### config.mk
export PLATFORM = asap7
export DESIGN_NAME = operand_fetch_ctrl
export DESIGN_NICKNAME = d
export VERILOG_FILES = /design/src/rtl/operand_fetch_ctrl.sv
export SDC_FILE = /design/constraint.sdc
export NUM_CORES = 1
export LEC_CHECK = 0
export BUFFER_PORTS_ARGS = -buffer_cell BUFx3_ASAP7_75t_R
export CAP_MARGIN = 15
export CORE_UTILIZATION = 44
export CORNER = TC
export DETAILED_ROUTE_END_ITERATION = 12
export PLACE_DENSITY = 0.75
export SYNTH_ARGS = -nofsm -noshare
export SYNTH_HDL_FRONTEND = slang
export SYNTH_SLANG_ARGS = --single-unit
### constraint.sdc
# times in ps, capacitances in fF
create_clock -name clk -period 207 [get_ports clk]
set_input_delay 20.7 -clock clk [delete_from_list [all_inputs] [get_ports clk]]
set_output_delay 20.7 -clock clk [all_outputs]
set_load 2 [all_outputs]
### src/rtl/operand_fetch_ctrl.sv
// Operand-fetch sequencer for a double-operand instruction: walks extension-word
// fetch, source read, destination read, execute and write-back while driving datapath controls.
module operand_fetch_ctrl (
    input  logic       clk,
    input  logic       rst_n,
    input  logic       start,
    input  logic [1:0] As,
    input  logic       Ad,
    input  logic       cg,
    input  logic       no_wb,
    input  logic       mem_wait,
    output logic       srcM,
    output logic       srcL,
    output logic       dstM,
    output logic       dstL,
    output logic       IdxM,
    output logic       AddrL,
    output logic [1:0] AddrM,
    output logic       mab_pc,
    output logic       mem_rd,
    output logic       mem_wr,
    output logic       pc_inc,
    output logic       src_inc,
    output logic       exec,
    output logic       reg_wb,
    output logic       busy,
    output logic       done
);

    typedef enum logic [2:0] {
        S_IDLE    = 3'd0,
        S_SRC_EXT = 3'd1,
        S_SRC_RD  = 3'd2,
        S_DST_EXT = 3'd3,
        S_DST_RD  = 3'd4,
        S_EXEC    = 3'd5,
        S_WB      = 3'd6
    } state_t;

    localparam logic [1:0] SM_REG  = 2'b00;
    localparam logic [1:0] SM_IDX  = 2'b01;
    localparam logic [1:0] SM_AINC = 2'b11;

    localparam logic [1:0] ADDRM_ADDR = 2'd0;
    localparam logic [1:0] ADDRM_RSRC = 2'd2;

    state_t     state_q, state_d;
    logic [1:0] sm_q, sm_d;
    logic       ad_q, ad_d;
    logic       no_wb_q, no_wb_d;

    // NOTE: sequential state uses non-blocking assignments so every flop samples pre-edge values.
    always_ff @(posedge clk or negedge rst_n) begin
        if (!rst_n) begin
            state_q <= S_IDLE;
            sm_q    <= SM_REG;
            ad_q    <= 1'b0;
            no_wb_q <= 1'b0;
        end else begin
            state_q <= state_d;
            sm_q    <= sm_d;
            ad_q    <= ad_d;
            no_wb_q <= no_wb_d;
        end
    end

    // NOTE: every output and next-state signal gets a default first so no latch is inferred.
    always_comb begin
        state_d = state_q;
        sm_d    = sm_q;
        ad_d    = ad_q;
        no_wb_d = no_wb_q;
        srcM    = 1'b0;
        srcL    = 1'b0;
        dstM    = 1'b0;
        dstL    = 1'b0;
        IdxM    = 1'b0;
        AddrL   = 1'b0;
        AddrM   = ADDRM_ADDR;
        mab_pc  = 1'b0;
        mem_rd  = 1'b0;
        mem_wr  = 1'b0;
        pc_inc  = 1'b0;
        src_inc = 1'b0;
        exec    = 1'b0;
        reg_wb  = 1'b0;
        done    = 1'b0;

        unique case (state_q)
            S_IDLE: begin
                if (start) begin
                    sm_d    = cg ? SM_REG : As;
                    ad_d    = Ad;
                    no_wb_d = no_wb;
                    if (sm_d == SM_IDX)       state_d = S_SRC_EXT;
                    else if (sm_d[1])         state_d = S_SRC_RD;
                    else if (Ad)              state_d = S_DST_EXT;
                    else                      state_d = S_EXEC;
                end
            end
            S_SRC_EXT: begin
                mab_pc = 1'b1;
                mem_rd = 1'b1;
                AddrL  = !mem_wait;
                pc_inc = !mem_wait;
                if (!mem_wait) state_d = S_SRC_RD;
            end
            S_SRC_RD: begin
                mem_rd  = 1'b1;
                srcL    = !mem_wait;
                AddrM   = (sm_q == SM_IDX) ? ADDRM_ADDR : ADDRM_RSRC;
                src_inc = (sm_q == SM_AINC) && !mem_wait;
                if (!mem_wait) state_d = ad_q ? S_DST_EXT : S_EXEC;
            end
            S_DST_EXT: begin
                mab_pc = 1'b1;
                mem_rd = 1'b1;
                IdxM   = 1'b1;
                AddrL  = !mem_wait;
                pc_inc = !mem_wait;
                if (!mem_wait) state_d = S_DST_RD;
            end
            S_DST_RD: begin
                mem_rd = 1'b1;
                dstM   = 1'b1;
                dstL   = !mem_wait;
                if (!mem_wait) state_d = S_EXEC;
            end
            S_EXEC: begin
                // Function unit is register-only, so this state never stalls on memory.
                exec   = 1'b1;
                srcM   = (sm_q != SM_REG);
                dstM   = ad_q;
                reg_wb = !ad_q && !no_wb_q;
                if (ad_q && !no_wb_q) begin
                    state_d = S_WB;
                end else begin
                    done    = 1'b1;
                    state_d = S_IDLE;
                end
            end
            S_WB: begin
                mem_wr = 1'b1;
                dstM   = 1'b1;
                srcM   = (sm_q != SM_REG);
                done   = !mem_wait;
                if (!mem_wait) state_d = S_IDLE;
            end
            default: state_d = S_IDLE;
        endcase
    end

    assign busy = (state_q != S_IDLE);

endmodule

==> impl_results.md, run 1 <==
- GR Util M3: 14.9%
- Final net count: 146
- 1st-iter DRT viols: 9
- Area of the mapped netlist: 9.13 µm²
- M4 GRT Util: 1.98%
- Routed wire per std cell: 1.41 µm
- Synth Flop Type: DFFASRHQNx1
- Post-route ant nets: 0
- Failing checks: setup timing
- #FFs+latches synth: 7
- Worst r2r src: state_q[1]
- CTS H-tree depth: 1
- Slew @ Worst Pin: 51.7 ps
- Worst Hold Class: input pin to flop
- Final Hold Viols: 0
- Setup CP Type: flop to primary output
- Hold Crit Start: no_wb
- Clock-pin slew on the worst setup and hold paths: 16 ps
- Total die area: 43.0 µm²
- Max-slew violation count: 0
- Register area share after synthesis: 29.1%
- Fin crit period: 250 ps
- Grt total ovfl: 0
- Diode count: 0
- Starting density of the core: 47.1%
- Placed cell count: 154
- Clk buf depth: 2
- Gr usage total: 7.47%
- Residual DRC: 0
- Drt first pass iters: 2
- TritonCTS clock tree: done
- Period utilization: 121%
- Post-synth top area share: 29.1%
- Clock sinks: 7
- Port buffer count: 24
- PnR worst setup slack: -42.6 ps
- Slew headroom: 83.8%
- Cts bufs inserted: 3
- Worst Path Max Fanout: 6
- Share of cells above drive strength 1: 54.4%
- HPWL after detailed placement: 181 µm
- CP Data Arrival Time: 229 ps
- RSZ-0062 raised after global routing: yes
- Total number of vias: 933
- Max-cap violations: 0
- Worst Clk Skew: 2.28 ps
- Layout area overhead: 71.9%
- Clock root buffer: BUFx2
- Worst-Skew Late Latency: 37 ps
- Layout Utilization: 81.0%
- I/O pins: 26
- Vias/cell: 5.55
- Gp weighted congestion: 0.486
- Ys Warns: 1
- Worst Setup Start Kind: flop
- Post-synthesis area per instance: 0.113 µm²
- Layout Cells excl Fill: 168
- Die height: 6.55 µm
- WL final: 237 µm
- Largest area contributor in the netlist: DFFASRHQNx1
- Die Wd: 6.55 µm
- Largest net degree at the start of global routing: 9
- Status: complete, but fails checks
- M2 GRT Util: 16.0%
- Pleak: 14.5 nW
- Setup crit end kind: primary output
- Num rows: 16
- Core footprint: 19.4 µm²
- Synth top cells by count: INVx1, AND3x1, AO21x1, DFFASRHQNx1, OR3x1
- Top cells by area, synth: DFFASRHQNx1, AND3x1, AO21x1
- # setup viols final: 23
- Peak VDD IR: 12.1 mV
- Worst Path Required: 186 ps
- Pwr Density: 35400 nW/µm²
- Most instantiated library cell after synthesis: INVx1
- Netlist cell types: 27
- Global-route wire length before repair: 403 µm
- Syn Inst Count: 81
- Worst Setup SP: state_q[2]
- Ys async rst share: 100%
- Vias in the first global route: 925
- GR peak layer: M2
- Fmax achieved: 4.01 GHz
[report_power, final]
part	switching [mW]	internal, mW
Sequential	0.0141	0.0658
Combinational	0.190	0.250
Clock	0.0151	0.0194
Total	0.219	0.335
[cell families after synthesis]
family	share of synthesized area [%]
compound gates	25.9
simple gates	28.6
buf+inv	13.7
other cells	0.958
xor+xnor	1.76
flops	29.1
[registers in the layout (all words and copies together) (netlist names)]
name     cells
state_q      3
sm_q         2
ad_q         1
no_wb_q      1
[cells in the final DEF (no fill, tap or decap), types with 4 or more instances in the layout]
cell type | Yosys | routed
AND3x1 | 9 | 7
AO21x1 | 7 | 7
BUFx2 | 3 | 6
BUFx3 | 1 | 40
BUFx6f | 1 | 9
DFFASRHQNx1 | 7 | 7
INVx1 | 13 | 11
OA211x2 | 4 | 4
OR3x1 | 7 | 7
TIEHIx1 | 1 | 7
[what timing repair did]
| item | in CTS | in global routing |
|---|---|---|
| resized for setup | 19 | 4 |
| hold buffers | 2 | 0 |
| endpoints found under the setup margin | 21 | 23 |
| pin swaps | 9 | 9 |
| hold endpoints to repair | 7 | 0 |
| setup buffers | 8 | 3 |
[worst max-delay path, stage by stage, from the launching register on]
cell and delay, ps:
DFFASRHQNx1 66, BUFx6f 27, OR3x1 41, INVx2 13, AND3x1 24, BUFx3 19
[stage by stage]
stage / area, µm² / hold slack, ps / total power, mW / TNS [ps] / worst slack, ps
after global placement: 13.8 / 16.5 / 0.442 / -67.8 / -14.0
after detailed placement: 13.8 / 16.7 / 0.446 / -82.5 / -15.8
after floorplan: 9.80 / -0.463 / 0.325 / -20.5 / -7.78
final: 15.7 / 3.47 / 0.555 / -633 / -42.6
after CTS: 15.5 / 3.15 / 0.546 / -599 / -43.7
after global routing: 15.7 / 2.26 / 0.575 / -761 / -49.5
[worst paths after layout]
path | to | cells after the start | slack, ps
setup / recovery | reg_wb | 5 | -43
hold / removal | no_wb_q | 2 | 3
setup reg to reg | state_q[2] | 6 | -38
hold reg to reg | sm_q[1] | 1 | 67
max in group asynchronous | no_wb_q | 3 | 184
min in group asynchronous | state_q[0] | 3 | 7
[layer usage]
layer | share of wire (%) | wire length (µm)
M2 | 34 | 80
M3 | 50 | 118
M4 | 11 | 26
M5 | 5.1 | 12
M6 | 0 | 0
M7 | 0 | 0
[layout make-up]
| class | count | area, µm² |
|---|---|---|
| fillers | 98 | 3.67 |
| tie cells | 8 | 0.350 |
| repair buffers | 51 | 4.96 |
| clock buffers | 4 | 0.292 |
| flip-flops and latches | 7 | 2.65 |
| inverters | 15 | 0.802 |
| multi-input cells | 51 | 5.70 |
| well taps | 32 | 0.933 |
Note: power is estimated with default switching activity, not from simulation.
==> run 2, diff against run 1 <==
--- a/config.mk
+++ b/config.mk
@@ -7,10 +7,11 @@
 export LEC_CHECK = 0
 export BUFFER_PORTS_ARGS = -buffer_cell BUFx3_ASAP7_75t_R
 export CAP_MARGIN = 15
-export CORE_UTILIZATION = 44
+export CORE_UTILIZATION = 38
 export CORNER = TC
 export DETAILED_ROUTE_END_ITERATION = 12
-export PLACE_DENSITY = 0.75
+export PLACE_DENSITY = 0.67
+export SLEW_MARGIN = 10
 export SYNTH_ARGS = -nofsm -noshare
 export SYNTH_HDL_FRONTEND = slang
 export SYNTH_SLANG_ARGS = --single-unit
==> impl_results.md, run 2 (synthesis results as in run 1) <==
- Status: complete, but fails checks
- Failing checks: setup timing
- I/O pins: 26
- Worst Setup Start Kind: flop
- Net Switching: 218 µW
- Sequential Area: 2.65 µm²
- Worst Path Required: 186 ps
- Internal: 349 µW
- PnR worst setup slack: -43.1 ps
- Drt first pass iters: 2
- Pre-CTS setup slack: -17.2 ps
- Pleak: 15.4 nW
- CTS H-tree depth: 1
- WL final: 230 µm
- Most frequent cells in the layout: BUFx3, BUFx6f, INVx1, AND3x1
- Gp weighted congestion: 0.500
- Routed wire per std cell: 1.33 µm
- Clock sinks: 7
- Vias in the first global route: 906
- Total die area: 47.6 µm²
- Fmax achieved: 4.00 GHz
- Clock power share: 6.3%
- Slew @ Worst Pin: 51.8 ps
- Worst Clk Skew: 2.11 ps
- Placed cell count: 155
- Clock root buffer: BUFx2
- Reg-to-reg slack, setup: -32 ps
- Cell Area, Placed: 13.7 µm²
- Gate power share: 79.7%
- Global-route wire length before repair: 373 µm
- Layout Cells excl Fill: 173
- Post-route ant nets: 0
- Layout area overhead: 76.8%
- Reg with most FFs: state_q
- Peak VDD IR: 13.5 mV
- Gr usage total: 6.11%
- Max stage delay cell, worst path: DFFASRHQNx1
- # setup viols final: 23
- Largest registers: state_q x3, sm_q x2
- Cts bufs inserted: 3
- Setup crit end kind: primary output
- Worst Path Max Fanout: 5
- Pwr Total: 567 µW
- TritonCTS clock tree: done
- Clock-pin slew on the worst setup and hold paths: 17 ps
- Worst Hold Class: input pin to flop
- Share of cells above drive strength 1: 56.8%
- Total number of vias: 950
- Max reg flops: 3
- HPWL after detailed placement: 177 µm
- Starting density of the core: 40.9%
- Core footprint: 22.3 µm²
- Design Area, Final: 16.1 µm²
- Final net count: 149
- WHS: 1.02 ps
- Max-slew violation count: 0
- Setup CP Type: flop to primary output
- Residual DRC: 0
- Diode count: 0
- Pwr Density: 35100 nW/µm²
- CP Data Arrival Time: 229 ps
- Reg power frac: 14.0%
- Worst-Skew Late Latency: 38 ps
- Largest net degree at the start of global routing: 9
- Slew headroom: 83.8%
- Die height: 6.90 µm
- Clk buf depth: 2
- 1st-iter DRT viols: 21
- Grt total ovfl: 0
- Critical path buffers and inverters: 3
- Largest stage delay on the critical path: 65 ps
- Fill cells: 124
- Max-cap violations: 0
- Commonest non-fill, non-tap cell in the layout: BUFx3
- RSZ-0062 raised after global routing: yes
- Die Wd: 6.90 µm
- Area of the multi-input gates: 5.53 µm²
- Cell family with most CP delay: flip-flops
- Period utilization: 121%
- Fin crit period: 250 ps
- CP Cell Sequence: BUFx6f -> OR3x1 -> INVx2 -> AND3x1 -> BUFx3
- Final Hold Viols: 0
- Switching Fraction: 38.5%
- Port buffer count: 24
- Num rows: 17
- Vias/cell: 5.49
run 2: cell count changes in the layout (fill, tap and decap cells not counted), sizes merged:
| cell | change |
|---|---|
| BUF | +3 |
run 2: layout make-up:
type | instances | share of cell area [%]
tap | 34 | 6.14
sequential | 7 | 16.4
tie | 8 | 2.17
timing repair buffer | 54 | 34.1
clock buffer | 4 | 1.81
multi-input combinational | 51 | 34.2
inverter | 15 | 5.06
run 2: power by group through the flow:
| stage | registers [mW] | logic [mW] | clock network [mW] |
|---|---|---|---|
| 2_1_floorplan | 0.0864 | 0.239 | 0 |
| 3_3_place_gp | 0.0817 | 0.359 | 0 |
| 3_5_place_dp | 0.0819 | 0.358 | 0 |
| 4_1_cts | 0.0793 | 0.419 | 0.0364 |
| 5_1_grt | 0.0802 | 0.469 | 0.0380 |
| 6_report | 0.0792 | 0.452 | 0.0359 |
run 2: routing by layer:
| layer | routed length [µm] | share of wire (%) | GRT usage [%] | up-vias |
|---|---|---|---|---|
| M7 | 0 | 0 | 0 | - |
| M2 | 77 | 33 | 11.8 | 492 |
| M6 | 0 | 0 | 0 | 0 |
| M5 | 15 | 6.5 | 3.77 | 0 |
| M4 | 20 | 8.7 | 2.14 | 20 |
| M1 | - | - | - | 382 |
| M3 | 117 | 51 | 12.2 | 56 |
run 2: final timing paths:
kind,startpoint,to,depth (start not counted)
min reg2reg,sm_q[1],sm_q[1],1
max reg2reg,state_q[2],state_q[1],7
max in group asynchronous,rst_n,ad_q,3
min in group asynchronous,rst_n,state_q[1],3
max,state_q[2],reg_wb,5
min,no_wb,no_wb_q,2
run 2: timing repair:
item                                   CTS  global route
pin swaps                                8             4
setup buffers                            8             4
resized for setup                       13            13
hold buffers                             2             0
endpoints found under the hold margin    7             0
setup endpoints to repair               19            23
run 2: through the flow:
step,util (%),TNS [ps]
global placement,61.6,-65.8
finish,72.4,-598
detailed placement,61.6,-71.9
CTS,68.8,-619
global route,72.4,-725
floorplan,-,-20.5
==> run 3, diff against run 2 <==
--- a/config.mk
+++ b/config.mk
@@ -11,6 +11,7 @@
 export CORNER = TC
 export DETAILED_ROUTE_END_ITERATION = 12
 export PLACE_DENSITY = 0.67
+export RECOVER_POWER = 50
 export SLEW_MARGIN = 10
 export SYNTH_ARGS = -nofsm -noshare
 export SYNTH_HDL_FRONTEND = slang
==> impl_results.md, run 3 (synthesis results as in run 1) <==
- Die Wd: 6.90 µm
- Reg with most FFs: state_q
- Cell family with most CP delay: flip-flops
- Slew headroom: 83.8%
- WL final: 230 µm
- Post-route ant nets: 0
- Slew @ Worst Pin: 51.8 ps
- Clk buf depth: 2
- CP Cell Sequence: BUFx6f -> OR3x1 -> INVx2 -> AND3x1 -> BUFx3
- Diode count: 0
- Largest registers: state_q x3, sm_q x2
- Die height: 6.90 µm
- Pwr Total: 567 µW
- Hold-critical path depth: 2
- Max-slew violation count: 0
- Reg2reg path depth: 7
- Failing checks: setup timing
- Worst Hold Class: input pin to flop
- Commonest non-fill, non-tap cell in the layout: BUFx3
- M2 GRT Util: 11.8%
- Worst Path Required: 186 ps
- Fill cells: 125
- Routed wire per std cell: 1.33 µm
- Vias in the first global route: 906
- Num rows: 17
- Vias/cell: 5.49
- GR peak layer: M3
- Pwr Density: 35200 nW/µm²
- Worst Clk Skew: 2.11 ps
- Period utilization: 121%
- Clock root buffer: BUFx2
- Final net count: 149
- # setup viols final: 23
- Fin Setup TNS: -598 ps
- Peak VDD IR: 13.5 mV
- Critical path buffers and inverters: 3
- Largest net degree at the start of global routing: 9
- Crit path depth: 5
- Gp weighted congestion: 0.500
- Max stage delay cell, worst path: DFFASRHQNx1
- Largest stage delay on the critical path: 65 ps
- Total number of vias: 950
- Clock-pin slew on the worst setup and hold paths: 17 ps
- 1st-iter DRT viols: 21
- CP Data Arrival Time: 229 ps
- Drt first pass iters: 2
- Starting density of the core: 40.9%
- Setup CP Type: flop to primary output
- Pleak: 15.4 nW
- Max reg flops: 3
- RSZ-0062 raised after global routing: yes
- Layout area overhead: 76.7%
- Most frequent cells in the layout: BUFx3, BUFx6f, INVx1, AND3x1
- CTS H-tree depth: 1
- Fin crit period: 250 ps
- TritonCTS clock tree: done
- GR Util M3: 12.2%
- Total die area: 47.6 µm²
- Worst Setup Start Kind: flop
- Clock sinks: 7
- HPWL after detailed placement: 177 µm
- I/O pins: 26
- Fmax achieved: 4.00 GHz
- M4 GRT Util: 2.14%
- Worst Path Max Fanout: 5
- Core footprint: 22.3 µm²
- Port buffer count: 24
- Residual DRC: 0
- Cts bufs inserted: 3
- Cell Area, Placed: 13.7 µm²
- Max-cap violations: 0
- Global-route wire length before repair: 373 µm
- Grt total ovfl: 0
- Gr usage total: 6.11%
- Share of cells above drive strength 1: 56.8%
- Design Area, Final: 16.1 µm²
- Final Hold Viols: 0
- Setup crit end kind: primary output
- PnR worst setup slack: -43.1 ps
- Worst-Skew Late Latency: 38 ps
- Status: complete, but fails checks
run 3: per-layer routing:
metal  wire length, µm  up-vias
M1                   -      382
M2                  77      492
M3                 117       56
M4                  20       20
M5                  15        0
M6                   0        0
M7                   0        -
run 3: final timing paths:
path | from | endpoint | slack (ps)
worst max-delay path | state_q[2] | reg_wb | -43
worst min-delay path | no_wb | no_wb_q | 1
worst min register to register | sm_q[1] | sm_q[1] | 67
min in group asynchronous | rst_n | state_q[1] | 7
max in group asynchronous | rst_n | ad_q | 185
worst max register to register | state_q[2] | state_q[1] | -32
run 3: area by class of cell:
class	count	area [µm²]	share of cell area (%)
inverters	15	0.816	5.06
multi-input cells	51	5.53	34.3
repair buffers	54	5.50	34.1
tie cells	8	0.350	2.17
clock buffers	4	0.292	1.81
flip-flops and latches	7	2.65	16.5
well taps	34	0.991	6.15
run 3: report_power, final:
group | total (mW) | switching [mW] | internal [mW]
registers | 0.0792 | 0.0134 | 0.0658
clock network | 0.0359 | 0.0165 | 0.0195
logic | 0.452 | 0.188 | 0.263
total | 0.567 | 0.218 | 0.349
run 3: timing repair:
item                                    CTS  global route
resized for setup                        13            13
hold buffers                              2             0
setup buffers                             8             4
hold endpoints to repair                  7             0
pin swaps                                 8             4
endpoints found under the setup margin   19            23
run 3: per-stage QoR:
step	std cells	hold slack, ps	utilization [%]	setup slack, ps
floorplan	87	-0.463	-	-7.78
global placement	155	16.5	61.6	-15.0
detailed placement	155	16.7	61.6	-17.2
CTS	169	0.842	68.8	-44.9
global route	173	0.132	72.3	-48.4
finish	173	1.02	72.3	-43.1
